==> config.mk <==
export PLATFORM = ihp-sg13g2
export DESIGN_NAME = dmem_bus_bridge
export DESIGN_NICKNAME = d
export VERILOG_FILES = /design/src/rtl/dmem_bus_bridge_pkg.sv /design/src/rtl/dmem_write_buffer.sv /design/src/rtl/dmem_bus_bridge.sv
export SDC_FILE = /design/constraint.sdc
export NUM_CORES = 1
export LEC_CHECK = 0
export ABC_AREA = 1
export BUFFER_PORTS_ARGS = -buffer_cell sg13g2_buf_2
export CAP_MARGIN = 0
export CORE_AREA = 18 18 147 150
export CTS_BUF_LIST = sg13g2_buf_4 sg13g2_buf_8
export DETAILED_ROUTE_END_ITERATION = 10
export DIE_AREA = 0 0 165 168
export PLACE_DENSITY = 0.87
export SLEW_MARGIN = 10
export SYNTH_ARGS = -nofsm -noshare
export SYNTH_HDL_FRONTEND = slang
export SYNTH_SLANG_ARGS = --single-unit
==> constraint.sdc <==
create_clock -name clk -period 1.69 [get_ports clk]
set_input_delay 0.4225 -clock clk [delete_from_list [all_inputs] [get_ports clk]]
set_output_delay 0.4225 -clock clk [all_outputs]
set_load 0.02 [all_outputs]
==> src/rtl/dmem_bus_bridge_pkg.sv <==
// Shared types and constants for the dmem valid/ready bus bridge.
package dmem_bus_bridge_pkg;
  localparam int DBB_XLEN = 32;

  typedef enum logic [1:0] {IDLE, REQ, WAIT_RSP, DONE} dbb_state_t;

  localparam logic [31:0] DBB_ERR_RDATA = 32'h0000_0000;
  localparam logic [3:0]  DBB_BE_ALL    = 4'b1111;
endpackage

==> src/rtl/dmem_write_buffer.sv <==
// One-entry posted-write buffer: push captures a store, pop frees the entry once it is on the bus.
// A push and a pop in the same cycle leave the entry valid with the new contents.
module dmem_write_buffer
  import dmem_bus_bridge_pkg::*;
#(
  parameter int XLEN = DBB_XLEN
) (
  input  logic            clk,
  input  logic            reset,
  input  logic            push_i,
  input  logic [XLEN-1:0] addr_i,
  input  logic [XLEN-1:0] wdata_i,
  input  logic [3:0]      be_i,
  input  logic            pop_i,
  output logic            valid_o,
  output logic [XLEN-1:0] addr_o,
  output logic [XLEN-1:0] wdata_o,
  output logic [3:0]      be_o
);
  logic            valid_q, valid_d;
  logic [XLEN-1:0] addr_q, wdata_q;
  logic [3:0]      be_q;

  always_comb begin
    valid_d = valid_q;
    if (pop_i)  valid_d = 1'b0;
    if (push_i) valid_d = 1'b1;
  end

  always_ff @(posedge clk or negedge reset) begin
    if (!reset) begin
      valid_q <= 1'b0;
      addr_q  <= '0;
      wdata_q <= '0;
      be_q    <= '0;
    end else begin
      valid_q <= valid_d;
      if (push_i) begin
        addr_q  <= addr_i;
        wdata_q <= wdata_i;
        be_q    <= be_i;
      end
    end
  end

  assign valid_o = valid_q;
  assign addr_o  = addr_q;
  assign wdata_o = wdata_q;
  assign be_o    = be_q;
endmodule

==> src/rtl/dmem_bus_bridge.sv <==
// Bridges the MEM stage's single-cycle dmem port onto a valid/ready request/response bus, one access
// in flight, with a timeout watchdog. DMEM_BUS_BRIDGE_WRITE_BUFFER_EN adds a posted-write buffer.
module dmem_bus_bridge
  import dmem_bus_bridge_pkg::*;
#(
  parameter int XLEN           = DBB_XLEN,
  parameter int TIMEOUT_CYCLES = 255
) (
  input  logic            clk,
  input  logic            reset,
  input  logic [XLEN-1:0] dmem_addr,
  input  logic [XLEN-1:0] dmem_wdata,
  input  logic [3:0]      dmem_byte_en,
  input  logic            dmem_wr_en,
  input  logic            dmem_rd_en,
  output logic [XLEN-1:0] dmem_rdata,
  output logic            mem_stall,
  output logic            bus_err,
  output logic            req_valid,
  input  logic            req_ready,
  output logic            req_we,
  output logic [XLEN-1:0] req_addr,
  output logic [XLEN-1:0] req_wdata,
  output logic [3:0]      req_be,
  input  logic            rsp_valid,
  input  logic [XLEN-1:0] rsp_rdata,
  input  logic            rsp_err
);
  localparam int TMO_W = $clog2(TIMEOUT_CYCLES + 1);

  typedef struct packed {
    logic            we;
    logic [XLEN-1:0] addr;
    logic [XLEN-1:0] wdata;
    logic [3:0]      be;
  } req_t;

  dbb_state_t      state_q;
  req_t            req_q, core_req, wb_req;
  logic            req_valid_q, bus_err_q, drain_q;
  logic [XLEN-1:0] rdata_q;
  logic [TMO_W-1:0] tmo_q;
  logic            core_acc, in_bus, tmo_hit, rsp_done, tmo_done, mem_stall_c;
  logic            wb_valid;
  logic [XLEN-1:0] wb_addr, wb_wdata;
  logic [3:0]      wb_be;
  logic            unused_addr_lsb;

  assign core_acc        = dmem_rd_en | dmem_wr_en;
  assign unused_addr_lsb = ^dmem_addr[1:0];
  assign core_req = '{we:    dmem_wr_en,
                      addr:  {dmem_addr[XLEN-1:2], 2'b00},
                      wdata: dmem_wdata,
                      be:    dmem_wr_en ? dmem_byte_en : DBB_BE_ALL};
  assign wb_req   = '{we: 1'b1, addr: wb_addr, wdata: wb_wdata, be: wb_be};

`ifdef DMEM_BUS_BRIDGE_WRITE_BUFFER_EN
  localparam bit WB_EN = 1'b1;
  logic wb_push, wb_pop;

  // Only capture when the buffer is empty; a full buffer forces the store to wait for the drain.
  assign wb_push = (state_q == IDLE) && !wb_valid && dmem_wr_en;
  assign wb_pop  = drain_q && (rsp_done || tmo_done);

  dmem_write_buffer #(.XLEN(XLEN)) u_wbuf (
    .clk     (clk),
    .reset   (reset),
    .push_i  (wb_push),
    .addr_i  (core_req.addr),
    .wdata_i (core_req.wdata),
    .be_i    (core_req.be),
    .pop_i   (wb_pop),
    .valid_o (wb_valid),
    .addr_o  (wb_addr),
    .wdata_o (wb_wdata),
    .be_o    (wb_be)
  );
`else
  localparam bit WB_EN = 1'b0;
  assign wb_valid = 1'b0;
  assign wb_addr  = '0;
  assign wb_wdata = '0;
  assign wb_be    = '0;
`endif

  assign in_bus   = (state_q == REQ) || (state_q == WAIT_RSP);
  assign tmo_hit  = (tmo_q >= TMO_W'(TIMEOUT_CYCLES - 1));
  assign rsp_done = ((state_q == REQ) && req_ready && rsp_valid) ||
                    ((state_q == WAIT_RSP) && rsp_valid);
  // A handshake in the final watchdog cycle wins over the timeout.
  assign tmo_done = in_bus && tmo_hit && !rsp_done && !((state_q == REQ) && req_ready);

  always_comb begin
    mem_stall_c = 1'b0;
    unique case (state_q)
      IDLE:          mem_stall_c = core_acc && (wb_valid || !(WB_EN && dmem_wr_en));
      REQ, WAIT_RSP: mem_stall_c = drain_q ? core_acc : 1'b1;
      DONE:          mem_stall_c = 1'b0;
      default:       mem_stall_c = 1'b0;
    endcase
  end

  always_ff @(posedge clk or negedge reset) begin
    if (!reset) begin
      state_q     <= IDLE;
      req_q       <= '0;
      req_valid_q <= 1'b0;
      rdata_q     <= '0;
      bus_err_q   <= 1'b0;
      tmo_q       <= '0;
      drain_q     <= 1'b0;
    end else begin
      bus_err_q <= 1'b0;
      unique case (state_q)
        IDLE: begin
          if (wb_valid) begin
            req_q       <= wb_req;
            req_valid_q <= 1'b1;
            drain_q     <= 1'b1;
            tmo_q       <= '0;
            state_q     <= REQ;
          end else if (core_acc && !(WB_EN && dmem_wr_en)) begin
            req_q       <= core_req;
            req_valid_q <= 1'b1;
            drain_q     <= 1'b0;
            tmo_q       <= '0;
            state_q     <= REQ;
          end
        end
        REQ, WAIT_RSP: begin
          if (rsp_done || tmo_done) begin
            req_valid_q <= 1'b0;
            bus_err_q   <= tmo_done || rsp_err;
            if (!req_q.we)
              rdata_q <= (tmo_done || rsp_err) ? XLEN'(DBB_ERR_RDATA) : rsp_rdata;
            // Background drains never owe the core a DONE cycle.
            state_q <= drain_q ? IDLE : DONE;
          end else begin
            if ((state_q == REQ) && req_ready) begin
              req_valid_q <= 1'b0;
              state_q     <= WAIT_RSP;
            end
            if (tmo_q != TMO_W'(TIMEOUT_CYCLES)) tmo_q <= tmo_q + 1'b1;
          end
        end
        DONE:    state_q <= IDLE;
        default: state_q <= IDLE;
      endcase
    end
  end

  assign dmem_rdata = rdata_q;
  assign mem_stall  = mem_stall_c;
  assign bus_err    = bus_err_q;
  assign req_valid  = req_valid_q;
  assign req_we     = req_q.we;
  assign req_addr   = req_q.addr;
  assign req_wdata  = req_q.wdata;
  assign req_be     = req_q.be;
endmodule

### Word-level counts from Yosys, hierarchy flattened

Cells that the tools add are included.

| cells by class | value |
|---|---|
| $add $sub $neg | 1 |
| multipliers | 0 |
| divide/modulo/power cells | 0 |
| order comparisons | 1 |
| equal/unequal tests | 8 |
| shifts and indexed selects | 0 |
| mux-type cells | 17 |
| bitwise operators | 2 |
| reduce and logical (&&, ||, !) cells | 20 |

Operator list:

| cell | count |
|---|---|
| $mux W32 | 1 |
| $mux W8 | 3 |
| $pmux W8 S2 | 1 |
| $add A8 B1 Y8 const B | 1 |
| $ge A8 B8 Y1 const B | 1 |
| $ne A8 B8 Y1 const B | 1 |
| $logic_and A1 B1 Y1 | 6 |
| $mux W2 | 3 |
| $ne A2 B2 Y1 const B | 3 |
| $pmux W2 S3 | 1 |
| $reduce_and A3 Y1 | 2 |
| $mux W1 | 5 |
| $eq A2 B2 Y1 const B | 2 |
| $logic_or A1 B1 Y1 | 4 |
| $mux W4 | 1 |
| $reduce_and A2 Y1 | 2 |
| $reduce_and A4 Y1 | 1 |
| $ne A3 B3 Y1 const B | 1 |
| $pmux W1 S3 | 1 |
| $eq A2 B1 Y1 const B | 1 |
| $logic_not A1 Y1 | 2 |
| $logic_not A2 Y1 | 1 |
| $pmux W1 S2 | 1 |
| $reduce_bool A2 Y1 | 1 |
| other kinds (3) | 3 |

| storage, ports and cells | value |
|---|---|
| bits in registers | 111 |
| latch bits | 0 |
| RAM bits | 0 |
| ROM bits | 0 |
| input bits | 107 |
| output and inout bits | 104 |
| memories kept | 0 |

### Logic depth before layout (Yosys ltp)

Gate-level depths: netlist of run 1.

| logic depth | value |
|---|---|
| depth in word-level cells | 10 |
| gate-level depth with buffers | 10 |
| gate-level depth less buffers | 9 |

### Worst setup path before layout of run 1

Ideal clock, no wire load.

| path | value |
|---|---|
| path kind | input-to-output |
| start | input port dmem_wr_en |
| end | output port mem_stall |
| data arrival time | 0.792 ns |
| setup slack | 0.475 ns |
| stages | 5 |
| buffers on the path | 1 |
| cells stage by stage | inv_1 nand2b_1 nand2_1 buf_4 nand2_1 |

| on the way | value |
|---|---|
| cells in the longest elaborated chain, start to end | 2 |

RTL lines:

| what | RTL line | RTL |
|---|---|---|
| start, declared | dmem_bus_bridge.sv:14 | `input logic dmem_wr_en,` |
| $or A1 B1 Y1 | dmem_bus_bridge.sv:49 | `assign core_acc = dmem_rd_en \| dmem_wr_en;` |
| $pmux W1 S3 | dmem_bus_bridge.sv:95 | `unique case (state_q)` |
| end, declared | dmem_bus_bridge.sv:17 | `output logic mem_stall,` |

Every way passes these cells.

### Worst setup path in the final report of run 1

| path | value |
|---|---|
| start | register state_q[0] |
| end | output port mem_stall |

| on the way | value |
|---|---|
| cells in the longest elaborated chain, start to end | 3 |

RTL lines:

| what | RTL line | RTL |
|---|---|---|
| start, declared | dmem_bus_bridge.sv:38 | `dbb_state_t state_q;` |
| start signal, assigned | dmem_bus_bridge.sv:137 | `state_q <= drain_q ? IDLE : DONE;` |
| $eq A2 B1 Y1 or $eq A2 B2 Y1 (tied branches) | dmem_bus_bridge.sv:95 |  |
| $reduce_or A2 Y1 | dmem_bus_bridge.sv:95 |  |
| $pmux W1 S3 * | dmem_bus_bridge.sv:95 |  |

Mark *: on every way between the ends. The rest lies on a longest branch, timed or not.

==> summary.txt, run 1 <==
RUN STATUS
------------------------------------------------------------------------------------------
Result of the run                                                             complete, but fails checks
Violated checks                                                               fanout limit

MIN PATH
------------------------------------------------------------------------------------------
Min-delay worst type                                                                in2reg

POWER AND IR DROP
------------------------------------------------------------------------------------------
Total power density per cell area                                               920 nW/µm²
Leakage                                                                             422 nW
Worst vdd rail ir drop                                                           10,700 µV
Total power                                                                        10.3 mW

SYNTH
------------------------------------------------------------------------------------------
Synth cell types                                                                        24
Area of the mapped netlist                                                        8750 µm²
Post-Syn Area per Cell                                                            21.6 µm²
Top post-synthesis cells by count                                             dfrbpq_1, nand2_2, mux2_1, nand2_1, nand4_1
Synthesized instance count                                                             405
Sequential element share of the synthesized area                                     62.2%
Leading cell type by number of instances after synthesis                          dfrbpq_1
Proportion of netlist area held by the largest area contributor                      62.2%
Number of warnings issued by yosys                                                       1
Ranking of synthesized cells by area                                          dfrbpq_1, mux2_1, nand2_2
Cell accounting for the most synthesized area                                     dfrbpq_1
Flop and latch count out of synthesis                                                  111
Most used DFF post-synth                                                          dfrbpq_1

DETAILED ROUTING
------------------------------------------------------------------------------------------
Vias per Instance                                                                     5.65
Count of vias placed by the detailed router                                          3,749
Number of DRC violations after detailed-routing iteration 0                            238
Total wirelength of the detailed-routed design                                   19,400 µm
DRC viols                                                                                0
Average routed wire per standard cell                                              29.3 µm
Number of routed nets with antenna violations                                            0
First drt pass iteration count                                                           4

PLACEMENT
------------------------------------------------------------------------------------------
HPWL reported at the end of detailed placement                                   16,300 µm
Routability-driven placement congestion ratio                                        0.601
Placed instance area                                                            10,800 µm²
Port-buffer cells                                                                      206

SETUP PATH
------------------------------------------------------------------------------------------
Capturing element type of the critical path                                     output pin
Cell breakdown of the critical path                                           xnor2_1 > nand2_1 > buf_2
Critical path startpoint category                                                     flop
Top fanout value on the critical path                                                    6
Cell with the largest stage delay on the worst path                               dfrbpq_1
Worst Setup Path Type                                                              reg2out
Maximum single-stage delay on the critical path                                     250 ps
Data arrival, critical path                                                        1010 ps
Critical path data required time                                                   1270 ps

CLOCK TREE
------------------------------------------------------------------------------------------
Clock edge transition at the registers on the reported setup and hold paths          40 ps
Hold-fix buffers at CTS                                                                  0
TritonCTS Buffers                                                                       17
Number of sinks handled by clock tree synthesis                                        111
Clock tree from TritonCTS                                                            built
Maximum buffer depth of the clock tree                                                   2
# H-tree levels                                                                          4
Number of instances resized during post-cts repair                                       0
Insertion delay to the later sink of the worst-skew pair                            330 ps
CTS root buf                                                                         buf_4
Number of buffers inserted by post-CTS setup repair                                      0

GRT
------------------------------------------------------------------------------------------
Total overflow reported by the global router                                             0
Gr usage total                                                                       9.41%
Pin count of the biggest net entering global routing                                    17
Number of antenna violations at the first check in global routing                        0
Global-route wire length before repair                                           29,500 µm
Number of global-route vias before repair                                            4,118

FLOORPLAN
------------------------------------------------------------------------------------------
Number of standard-cell rows in the floorplan                                           34
Num ports                                                                              211
Starting density of the core                                                         52.9%
Floorplan die area                                                              27,700 µm²
Chip Width                                                                          165 µm
Number of tap cells added at floorplan                                                   0
Die Y-Extent                                                                        168 µm
Total core area                                                                 16,500 µm²

TIMING
------------------------------------------------------------------------------------------
RSZ-0062 raised after global routing                                                    no
Time the worst path needs with I/O delays and setup                                1440 ps
Final sum of negative setup slack                                                     0 ps
Fin Clk Skew                                                                       4.52 ps
Hold slack final                                                                    259 ps
Final number of hold-violating endpoints                                                 0
Pin slew with the least headroom to its limit                                       248 ps
Pins over their fanout limit                                                             1
Final period utilization                                                             85.0%
Relative max-transition margin                                                       90.1%
Max Fclk                                                                         0.697 GHz
Pins over their slew limit                                                               0
Total of endpoints with negative setup slack in the final report                         0

CELLS AND AREA
------------------------------------------------------------------------------------------
Finished layout cell area                                                       11,200 µm²
Area overhead of the layout relative to synthesis                                    28.1%
Proportion of layout cells with a drive suffix above 1                               45.6%
N_diodes                                                                                 0
# nets final                                                                           771

JOB
------------------------------------------------------------------------------------------
Number of maximum-capacitance constraint violations                                      0

cell families (layout without fill, tap and decap cells):
logic type      count (synthesis)  in the layout  synth area share [%]
simple gates                  175            175                  19.1
flops                         111            111                  62.2
compound gates                 11             11                  1.26
xor+xnor                        3              3                 0.498
other cells                     1              2                0.0830
buf+inv                        42            299                  4.02
mux                            62             62                  12.9
through the flow:
step	std cells	setup WS, ps	util (%)
3_3_place_gp	645	209	65.4
5_1_grt	663	144	67.8
4_1_cts	663	241	67.8
3_5_place_dp	645	187	65.4
6_report	663	254	67.8
2_1_floorplan	406	475	-
per-layer routing:
layer   wire [µm]  GRT usage (%)  vias to the layer above
Metal3       9680           16.7                       63
Metal1          -              -                     1961
Metal5          0              0                        -
Metal2       9460           21.3                     1725
Metal4        285         0.0321                        0
layout by cell type (no fill, tap or decap), types with 2 or more instances in the layout:
cell and count:
inv_1 19, nor2_1 13, buf_1 47, tielo 2, nor2_2 3, nand2_2 66
nor2b_1 5, buf_8 17, a22oi_1 4, dfrbpq_1 111, nor3_1 3, buf_2 213
nand2b_1 4, nand3_1 8, inv_2 2, a21oi_1 5, xnor2_1 2, mux2_1 62
nand4_1 32, nand2_1 41
critical path, delay by kind of cell, from the launching register on:
kind | cells | cell delay, ps
XOR/XNOR | 1 | 200
flip-flops | 1 | 250
buffers and inverters | 1 | 120
AND/OR/NAND/NOR | 1 | 120
sequential cells by signal (all words and copies together), names as in the netlist:
signal / flops
state_q: 2
req_addr: 30
req_we: 1
bus_err: 1
req_valid: 1
req_be: 4
tmo_q: 8
req_wdata: 32
dmem_rdata: 32
worst paths after layout:
| path | slack (ps) | to | cells after the start | start |
|---|---|---|---|---|
| max | 250 | mem_stall | 3 | state_q[0] |
| min | 260 | req_be[2] | 3 | dmem_byte_en[2] |
| max reg2reg | 410 | dmem_rdata[8] | 10 | tmo_q[2] |
| min reg2reg | 290 | req_valid | 2 | req_valid |
| max in group asynchronous | 890 | dmem_rdata[16] | 3 | reset |
| min in group asynchronous | 490 | req_wdata[4] | 2 | reset |
power by group:
| part | internal, mW | switching, mW | total (mW) |
|---|---|---|---|
| sequential | 5.10 | 0.443 | 5.54 |
| clock | 0.716 | 0.581 | 1.30 |
| combinational | 1.59 | 1.89 | 3.48 |
area by class of cell:
type	instances	area, µm²
clock buffers	17	392
clock inverters	1	5.44
fillers	739	5320
inverters	20	112
multi-input cells	251	2950
flip-flops and latches	111	5440
tie cells	2	14.5
repair buffers	261	2300
Power figures use the tool's default switching activity.
==> inputs of run 2 (changes only) <==
--- a/config.mk
+++ b/config.mk
@@ -8,11 +8,11 @@
 export ABC_AREA = 1
 export BUFFER_PORTS_ARGS = -buffer_cell sg13g2_buf_2
 export CAP_MARGIN = 0
-export CORE_AREA = 18 18 147 150
+export CORE_AREA = 18 18 152 155
 export CTS_BUF_LIST = sg13g2_buf_4 sg13g2_buf_8
 export DETAILED_ROUTE_END_ITERATION = 10
-export DIE_AREA = 0 0 165 168
-export PLACE_DENSITY = 0.87
+export DIE_AREA = 0 0 170 173
+export PLACE_DENSITY = 0.81
 export SLEW_MARGIN = 10
 export SYNTH_ARGS = -nofsm -noshare
 export SYNTH_HDL_FRONTEND = slang
==> constraint.sdc (replaced) <==
create_clock -name clk -period 1.35 [get_ports clk]
set_input_delay 0.3375 -clock clk [delete_from_list [all_inputs] [get_ports clk]]
set_output_delay 0.3375 -clock clk [all_outputs]
set_load 0.02 [all_outputs]
==> run 2 against run 1 <==
The run still ends with fanout limit unresolved. Non-clock buffer count grew 9. Clock-buffer cell count is the same. Hold slack lost 96 ps. Setup slack lost 160 ps. Clock skew grew 3.9 ps. Critical endpoint unchanged. Via count shrank 0.61%. Core utilization shrank 4.9 points. Die area grew 6.1%.
==> summary.txt, run 2 (synthesis gave the netlist of run 1 again) <==
RUN STATUS
------------------------------------------------------------------------------------------
Result of the run                                                             complete, but fails checks
Violated checks                                                               fanout limit

CELLS AND AREA
------------------------------------------------------------------------------------------
Proportion of layout cells with a drive suffix above 1                               48.2%
N_diodes                                                                                 0
Top library cells by usage in the layout, fill and taps aside                 buf_2, dfrbpq_1, nand2_2
Area overhead of the layout relative to synthesis                                    30.5%
Most frequent standard cell in the layout excluding fill and tap cells               buf_2
Final core occ                                                                       62.9%
# nets final                                                                           780

TIMING
------------------------------------------------------------------------------------------
Pins over their slew limit                                                               0
Final number of hold-violating endpoints                                                 0
Final period utilization                                                             93.2%
Pin slew with the least headroom to its limit                                       229 ps
Pins over their fanout limit                                                             1
Time the worst path needs with I/O delays and setup                                1260 ps
Max Fclk                                                                         0.795 GHz
Fin Clk Skew                                                                       8.38 ps
Total of endpoints with negative setup slack in the final report                         0
Relative max-transition margin                                                       90.9%

POWER AND IR DROP
------------------------------------------------------------------------------------------
Worst vdd rail ir drop                                                           26,900 µV
Leakage                                                                             506 nW
Total power                                                                        13.1 mW
Total power density per cell area                                              1150 nW/µm²

CLOCK TREE
------------------------------------------------------------------------------------------
TritonCTS Buffers                                                                       17
# H-tree levels                                                                          4
Clock tree from TritonCTS                                                            built
Insertion delay to the later sink of the worst-skew pair                            340 ps
CTS root buf                                                                         buf_4
Hold-fix buffers at CTS                                                                  0
Maximum buffer depth of the clock tree                                                   2
Clock edge transition at the registers on the reported setup and hold paths          40 ps
Number of sinks handled by clock tree synthesis                                        111

GRT
------------------------------------------------------------------------------------------
Global-route wire length before repair                                           29,400 µm
Number of global-route vias before repair                                            4,073
Pin count of the biggest net entering global routing                                    17
Total overflow reported by the global router                                             0
Gr usage total                                                                       8.95%
Number of antenna violations at the first check in global routing                        0

SETUP PATH
------------------------------------------------------------------------------------------
Cell breakdown of the critical path                                           nor2_2 > nand2_2 > nand2_1 > buf_2
Category of cells accounting for the largest share of critical-path delay     simple AND/OR/NAND/NOR gates
Reg-to-reg critical path startpoint                                               tmo_q[2]
Top fanout value on the critical path                                                    6
Data arrival, critical path                                                         920 ps
Capturing element type of the critical path                                     output pin
Worst Setup Path Type                                                              reg2out
Critical path startpoint category                                                     flop
Maximum single-stage delay on the critical path                                     210 ps
Critical path data required time                                                   1010 ps
Cell with the largest stage delay on the worst path                               dfrbpq_2
Crit path buf inv count                                                                  1
Critical Path Source                                                            state_q[0]

DETAILED ROUTING
------------------------------------------------------------------------------------------
Routed length on Metal2                                                            9940 µm
Average routed wire per standard cell                                              29.3 µm
Vias per Instance                                                                     5.54
First drt pass iteration count                                                           4
DRC viols                                                                                0
Total wirelength of the detailed-routed design                                   19,700 µm
Metal4 Routed Length                                                                349 µm
Number of DRC violations after detailed-routing iteration 0                            203
Number of routed nets with antenna violations                                            0
Count of vias placed by the detailed router                                          3,726
Metal3 wire len                                                                    9400 µm

FLOORPLAN
------------------------------------------------------------------------------------------
Die Y-Extent                                                                        173 µm
Num ports                                                                              211
Starting density of the core                                                         48.2%
Number of standard-cell rows in the floorplan                                           36
Number of tap cells added at floorplan                                                   0
Chip Width                                                                          170 µm
Floorplan die area                                                              29,400 µm²
Total core area                                                                 18,200 µm²

PLACEMENT
------------------------------------------------------------------------------------------
HPWL reported at the end of detailed placement                                   16,400 µm
Routability-driven placement congestion ratio                                        0.594
Port-buffer cells                                                                      206

MIN PATH
------------------------------------------------------------------------------------------
Min-delay worst type                                                                in2reg
Start point of the worst min-delay path                                       dmem_byte_en[1]

JOB
------------------------------------------------------------------------------------------
Number of maximum-capacitance constraint violations                                      0

## run 2: cell types whose count changed in the layout (fill, tap and decap cells not counted)
cell,delta
nand2_2,+1
buf_2,+7
buf_4,+7
dfrbpq_1,-2
nor2_1,-1
nand2_1,-1
nor2_2,+1
buf_1,-9
dfrbpq_2,+2
buf_8,+4
## run 2: through the flow
stage                     cells  setup slack [ps]  setup TNS [ps]  instance area [µm²]  hold slack [ps]
after floorplan             406               228               0                 8760              277
after global placement      650              48.4               0                11000              276
after detailed placement    651              11.1               0                11000              279
after CTS                   669              14.8               0                11400              150
after global routing        672            -0.125          -0.125                11400              129
final                       672              91.5               0                11400              163
## run 2: layout make-up
class | instances | area (µm²)
Sequential cell | 111 | 5440
Inverter | 20 | 112
Tie cell | 2 | 14.5
Fill cell | 915 | 6740
Timing Repair Buffer | 270 | 2490
Clock inverter | 1 | 5.44
Multi-Input combinational cell | 251 | 2960
Clock buffer | 17 | 392
## run 2: final timing paths
kind	endpoint	slack, ps	cells past startpoint
worst max register to register	dmem_rdata[28]	160	10
worst min register to register	dmem_rdata[17]	290	2
worst max-delay path	mem_stall	90	4
min in group asynchronous	req_addr[4]	260	1
worst min-delay path	req_be[1]	160	3
max in group asynchronous	req_wdata[24]	580	4
## run 2: what timing repair did
item	4_1_cts	5_1_grt
pin swaps	0	2
resized for setup	2	2
endpoints found under the setup margin	1	12
setup buffers	0	3
## run 2: worst reg2reg max path, delay by kind of cell, from the launching register on
family,cells,stage delay (ps)
flip-flops,1,230
AND/OR/NAND/NOR,8,650
buffers and inverters,2,220
## run 2: per-layer routing
metal   share of wire, %  GRT usage (%)
Metal4               1.8          0.182
Metal3                48           15.1
Metal2                50           21.1
Metal5                 0              0
## run 2: power by group
group          switching (mW)  internal [mW]  total [mW]
Sequential              0.549           6.38        6.93
Combinational            2.39           2.15        4.54
Clock                   0.753          0.897        1.65
==> inputs of run 3 (changes only) <==
--- a/config.mk
+++ b/config.mk
@@ -9,7 +9,7 @@
 export BUFFER_PORTS_ARGS = -buffer_cell sg13g2_buf_2
 export CAP_MARGIN = 0
 export CORE_AREA = 18 18 152 155
-export CTS_BUF_LIST = sg13g2_buf_4 sg13g2_buf_8
+export CTS_BUF_LIST = sg13g2_buf_4
 export DETAILED_ROUTE_END_ITERATION = 10
 export DIE_AREA = 0 0 170 173
 export PLACE_DENSITY = 0.81
==> run 3 against run 2 <==
The flow still finishes with violations (fanout limit). Hold slack better by 53 ps. Setup slack improved by 25 ps. Critical path type unchanged. Clock-buffer cell count stayed put. Largest power group unchanged. Wire length down 0.45%. Largest cell class unchanged. Fmax rose by 2.0%. Clock power shrank 32%.
==> summary.txt, run 3 (synthesis gave the netlist of run 1 again) <==
CLOCK TREE
------------------------------------------------------------------------------------------
# H-tree levels                                                                          4
CTS root buf                                                                         buf_4
TritonCTS Buffers                                                                       17
Number of sinks handled by clock tree synthesis                                        111
Insertion delay to the later sink of the worst-skew pair                            290 ps
Clock tree from TritonCTS                                                            built
Clock edge transition at the registers on the reported setup and hold paths          50 ps
Maximum buffer depth of the clock tree                                                   2

DETAILED ROUTING
------------------------------------------------------------------------------------------
Number of routed nets with antenna violations                                            0
Metal4 Routed Length                                                                394 µm
First drt pass iteration count                                                           4
Count of vias placed by the detailed router                                          3,715
Vias per Instance                                                                     5.53
Total wirelength of the detailed-routed design                                   19,600 µm
Metal3 wire len                                                                    9350 µm
DRC viols                                                                                0
Average routed wire per standard cell                                              29.2 µm
Routed length on Metal2                                                            9860 µm
Uppermost metal layer occupied by signal nets                                       Metal5
Number of DRC violations after detailed-routing iteration 0                            201

FLOORPLAN
------------------------------------------------------------------------------------------
Die Y-Extent                                                                        173 µm
Total core area                                                                 18,200 µm²
Starting density of the core                                                         48.2%
Num ports                                                                              211
Chip Width                                                                          170 µm
Number of standard-cell rows in the floorplan                                           36
Number of tap cells added at floorplan                                                   0
Floorplan die area                                                              29,400 µm²

TIMING
------------------------------------------------------------------------------------------
Max Fclk                                                                         0.810 GHz
Relative max-transition margin                                                       90.9%
Final period utilization                                                             91.4%
Pins over their slew limit                                                               0
Time the worst path needs with I/O delays and setup                                1230 ps
Pins over their fanout limit                                                             1
Hold slack final                                                                    215 ps
Total of endpoints with negative setup slack in the final report                         0
Pin slew with the least headroom to its limit                                       228 ps
Final sum of negative setup slack                                                     0 ps
RSZ-0062 raised after global routing                                                    no
Fin Clk Skew                                                                       4.68 ps
Final number of hold-violating endpoints                                                 0

MIN PATH
------------------------------------------------------------------------------------------
Min-delay worst type                                                                in2reg

PLACEMENT
------------------------------------------------------------------------------------------
Port-buffer cells                                                                      206
HPWL reported at the end of detailed placement                                   16,400 µm
Routability-driven placement congestion ratio                                        0.594

GRT
------------------------------------------------------------------------------------------
Number of antenna violations at the first check in global routing                        0
Total overflow reported by the global router                                             0
Global-route wire length before repair                                           29,400 µm
Gr usage total                                                                       8.92%
Number of global-route vias before repair                                            4,079
Pin count of the biggest net entering global routing                                    17

CELLS AND AREA
------------------------------------------------------------------------------------------
Top library cells by usage in the layout, fill and taps aside                 buf_2, dfrbpq_1, nand2_2
Most frequent standard cell in the layout excluding fill and tap cells               buf_2
Area overhead of the layout relative to synthesis                                    28.8%
# nets final                                                                           780
Proportion of layout cells with a drive suffix above 1                               48.2%
N_diodes                                                                                 0

POWER AND IR DROP
------------------------------------------------------------------------------------------
Proportion of total power due to net switching                                       28.5%
Worst vdd rail ir drop                                                           26,900 µV
Leakage                                                                             508 nW
Relative contribution of sequential cells to total power                             55.0%
Switching Power                                                                    3.58 mW
Clock network fraction of design power                                                8.9%
Share of total power in combinational logic                                          36.0%
Total power density per cell area                                              1110 nW/µm²
Internal cell power                                                                8.98 mW

SETUP PATH
------------------------------------------------------------------------------------------
Top fanout value on the critical path                                                    5
Critical path data required time                                                   1010 ps
Critical path startpoint category                                                     flop
Data arrival, critical path                                                         900 ps
Worst Setup Path Type                                                              reg2out
Capturing element type of the critical path                                     output pin

JOB
------------------------------------------------------------------------------------------
Number of maximum-capacitance constraint violations                                      0

RUN STATUS
------------------------------------------------------------------------------------------
Violated checks                                                               fanout limit
Result of the run                                                             complete, but fails checks

-- run 3: changes by cell type in the layout (fill, tap and decap cells not counted) --
cell and change:
buf_4 +16, buf_8 -16
-- run 3: final cells by class --
type                       instances  area [µm²]
tie                                2        14.5
sequential                       111        5440
clock inverter                     1        5.44
inverter                          20         112
multi-input combinational        251        2960
timing repair buffer             270        2490
clock buffer                      17         247
fill                             928        6890
-- run 3: per-layer routing --
layer / GRT usage, % / up-vias
Metal5: 0 / -
Metal3: 15.1 / 62
Metal4: 0.257 / 2
Metal2: 20.9 / 1671
Metal1: - / 1980
-- run 3: what timing repair did --
action,in CTS,in global routing
setup endpoints to repair,1,8
pin swaps,0,2
hold buffers,0,0
gates cloned,0,0
gates resized for setup,1,3
setup buffers,0,3
-- run 3: power by group through the flow --
stage / clock (mW) / combinational [mW] / sequential [mW]
floorplan: 0 / 1.97 / 7.60
global placement: 0 / 4.43 / 6.92
detailed placement: 0 / 4.57 / 6.96
CTS: 1.17 / 4.55 / 6.92
global route: 1.28 / 4.85 / 7.03
finish: 1.12 / 4.53 / 6.91
-- run 3: per-stage QoR --
stage	cells	total power [mW]	cell area (µm²)	setup slack [ps]	util, %
2_1_floorplan	406	9.56	8760	228	-
3_3_place_gp	650	11.4	11000	48.4	60.5
3_5_place_dp	651	11.5	11000	11.1	60.5
4_1_cts	669	12.6	11200	28.1	61.9
5_1_grt	672	13.2	11300	6.88	62.1
6_report	672	12.6	11300	116	62.1
-- run 3: critical path, stage by stage, from the launching register on --
cell and delay (ps):
dfrbpq_2 230, xnor2_1 160, nand2_1 100, buf_2 120
-- run 3: final timing paths --
check                                start             to  slack (ps)  cells past startpoint
hold / removal             dmem_byte_en[3]      req_be[3]         220                      3
hold reg to reg              dmem_rdata[7]  dmem_rdata[7]         290                      2
setup reg to reg                  tmo_q[2]  dmem_rdata[9]         150                     10
max in group asynchronous            reset  req_wdata[24]         530                      4
min in group asynchronous            reset    req_addr[4]         310                      1
setup / recovery                state_q[1]      mem_stall         120                      3
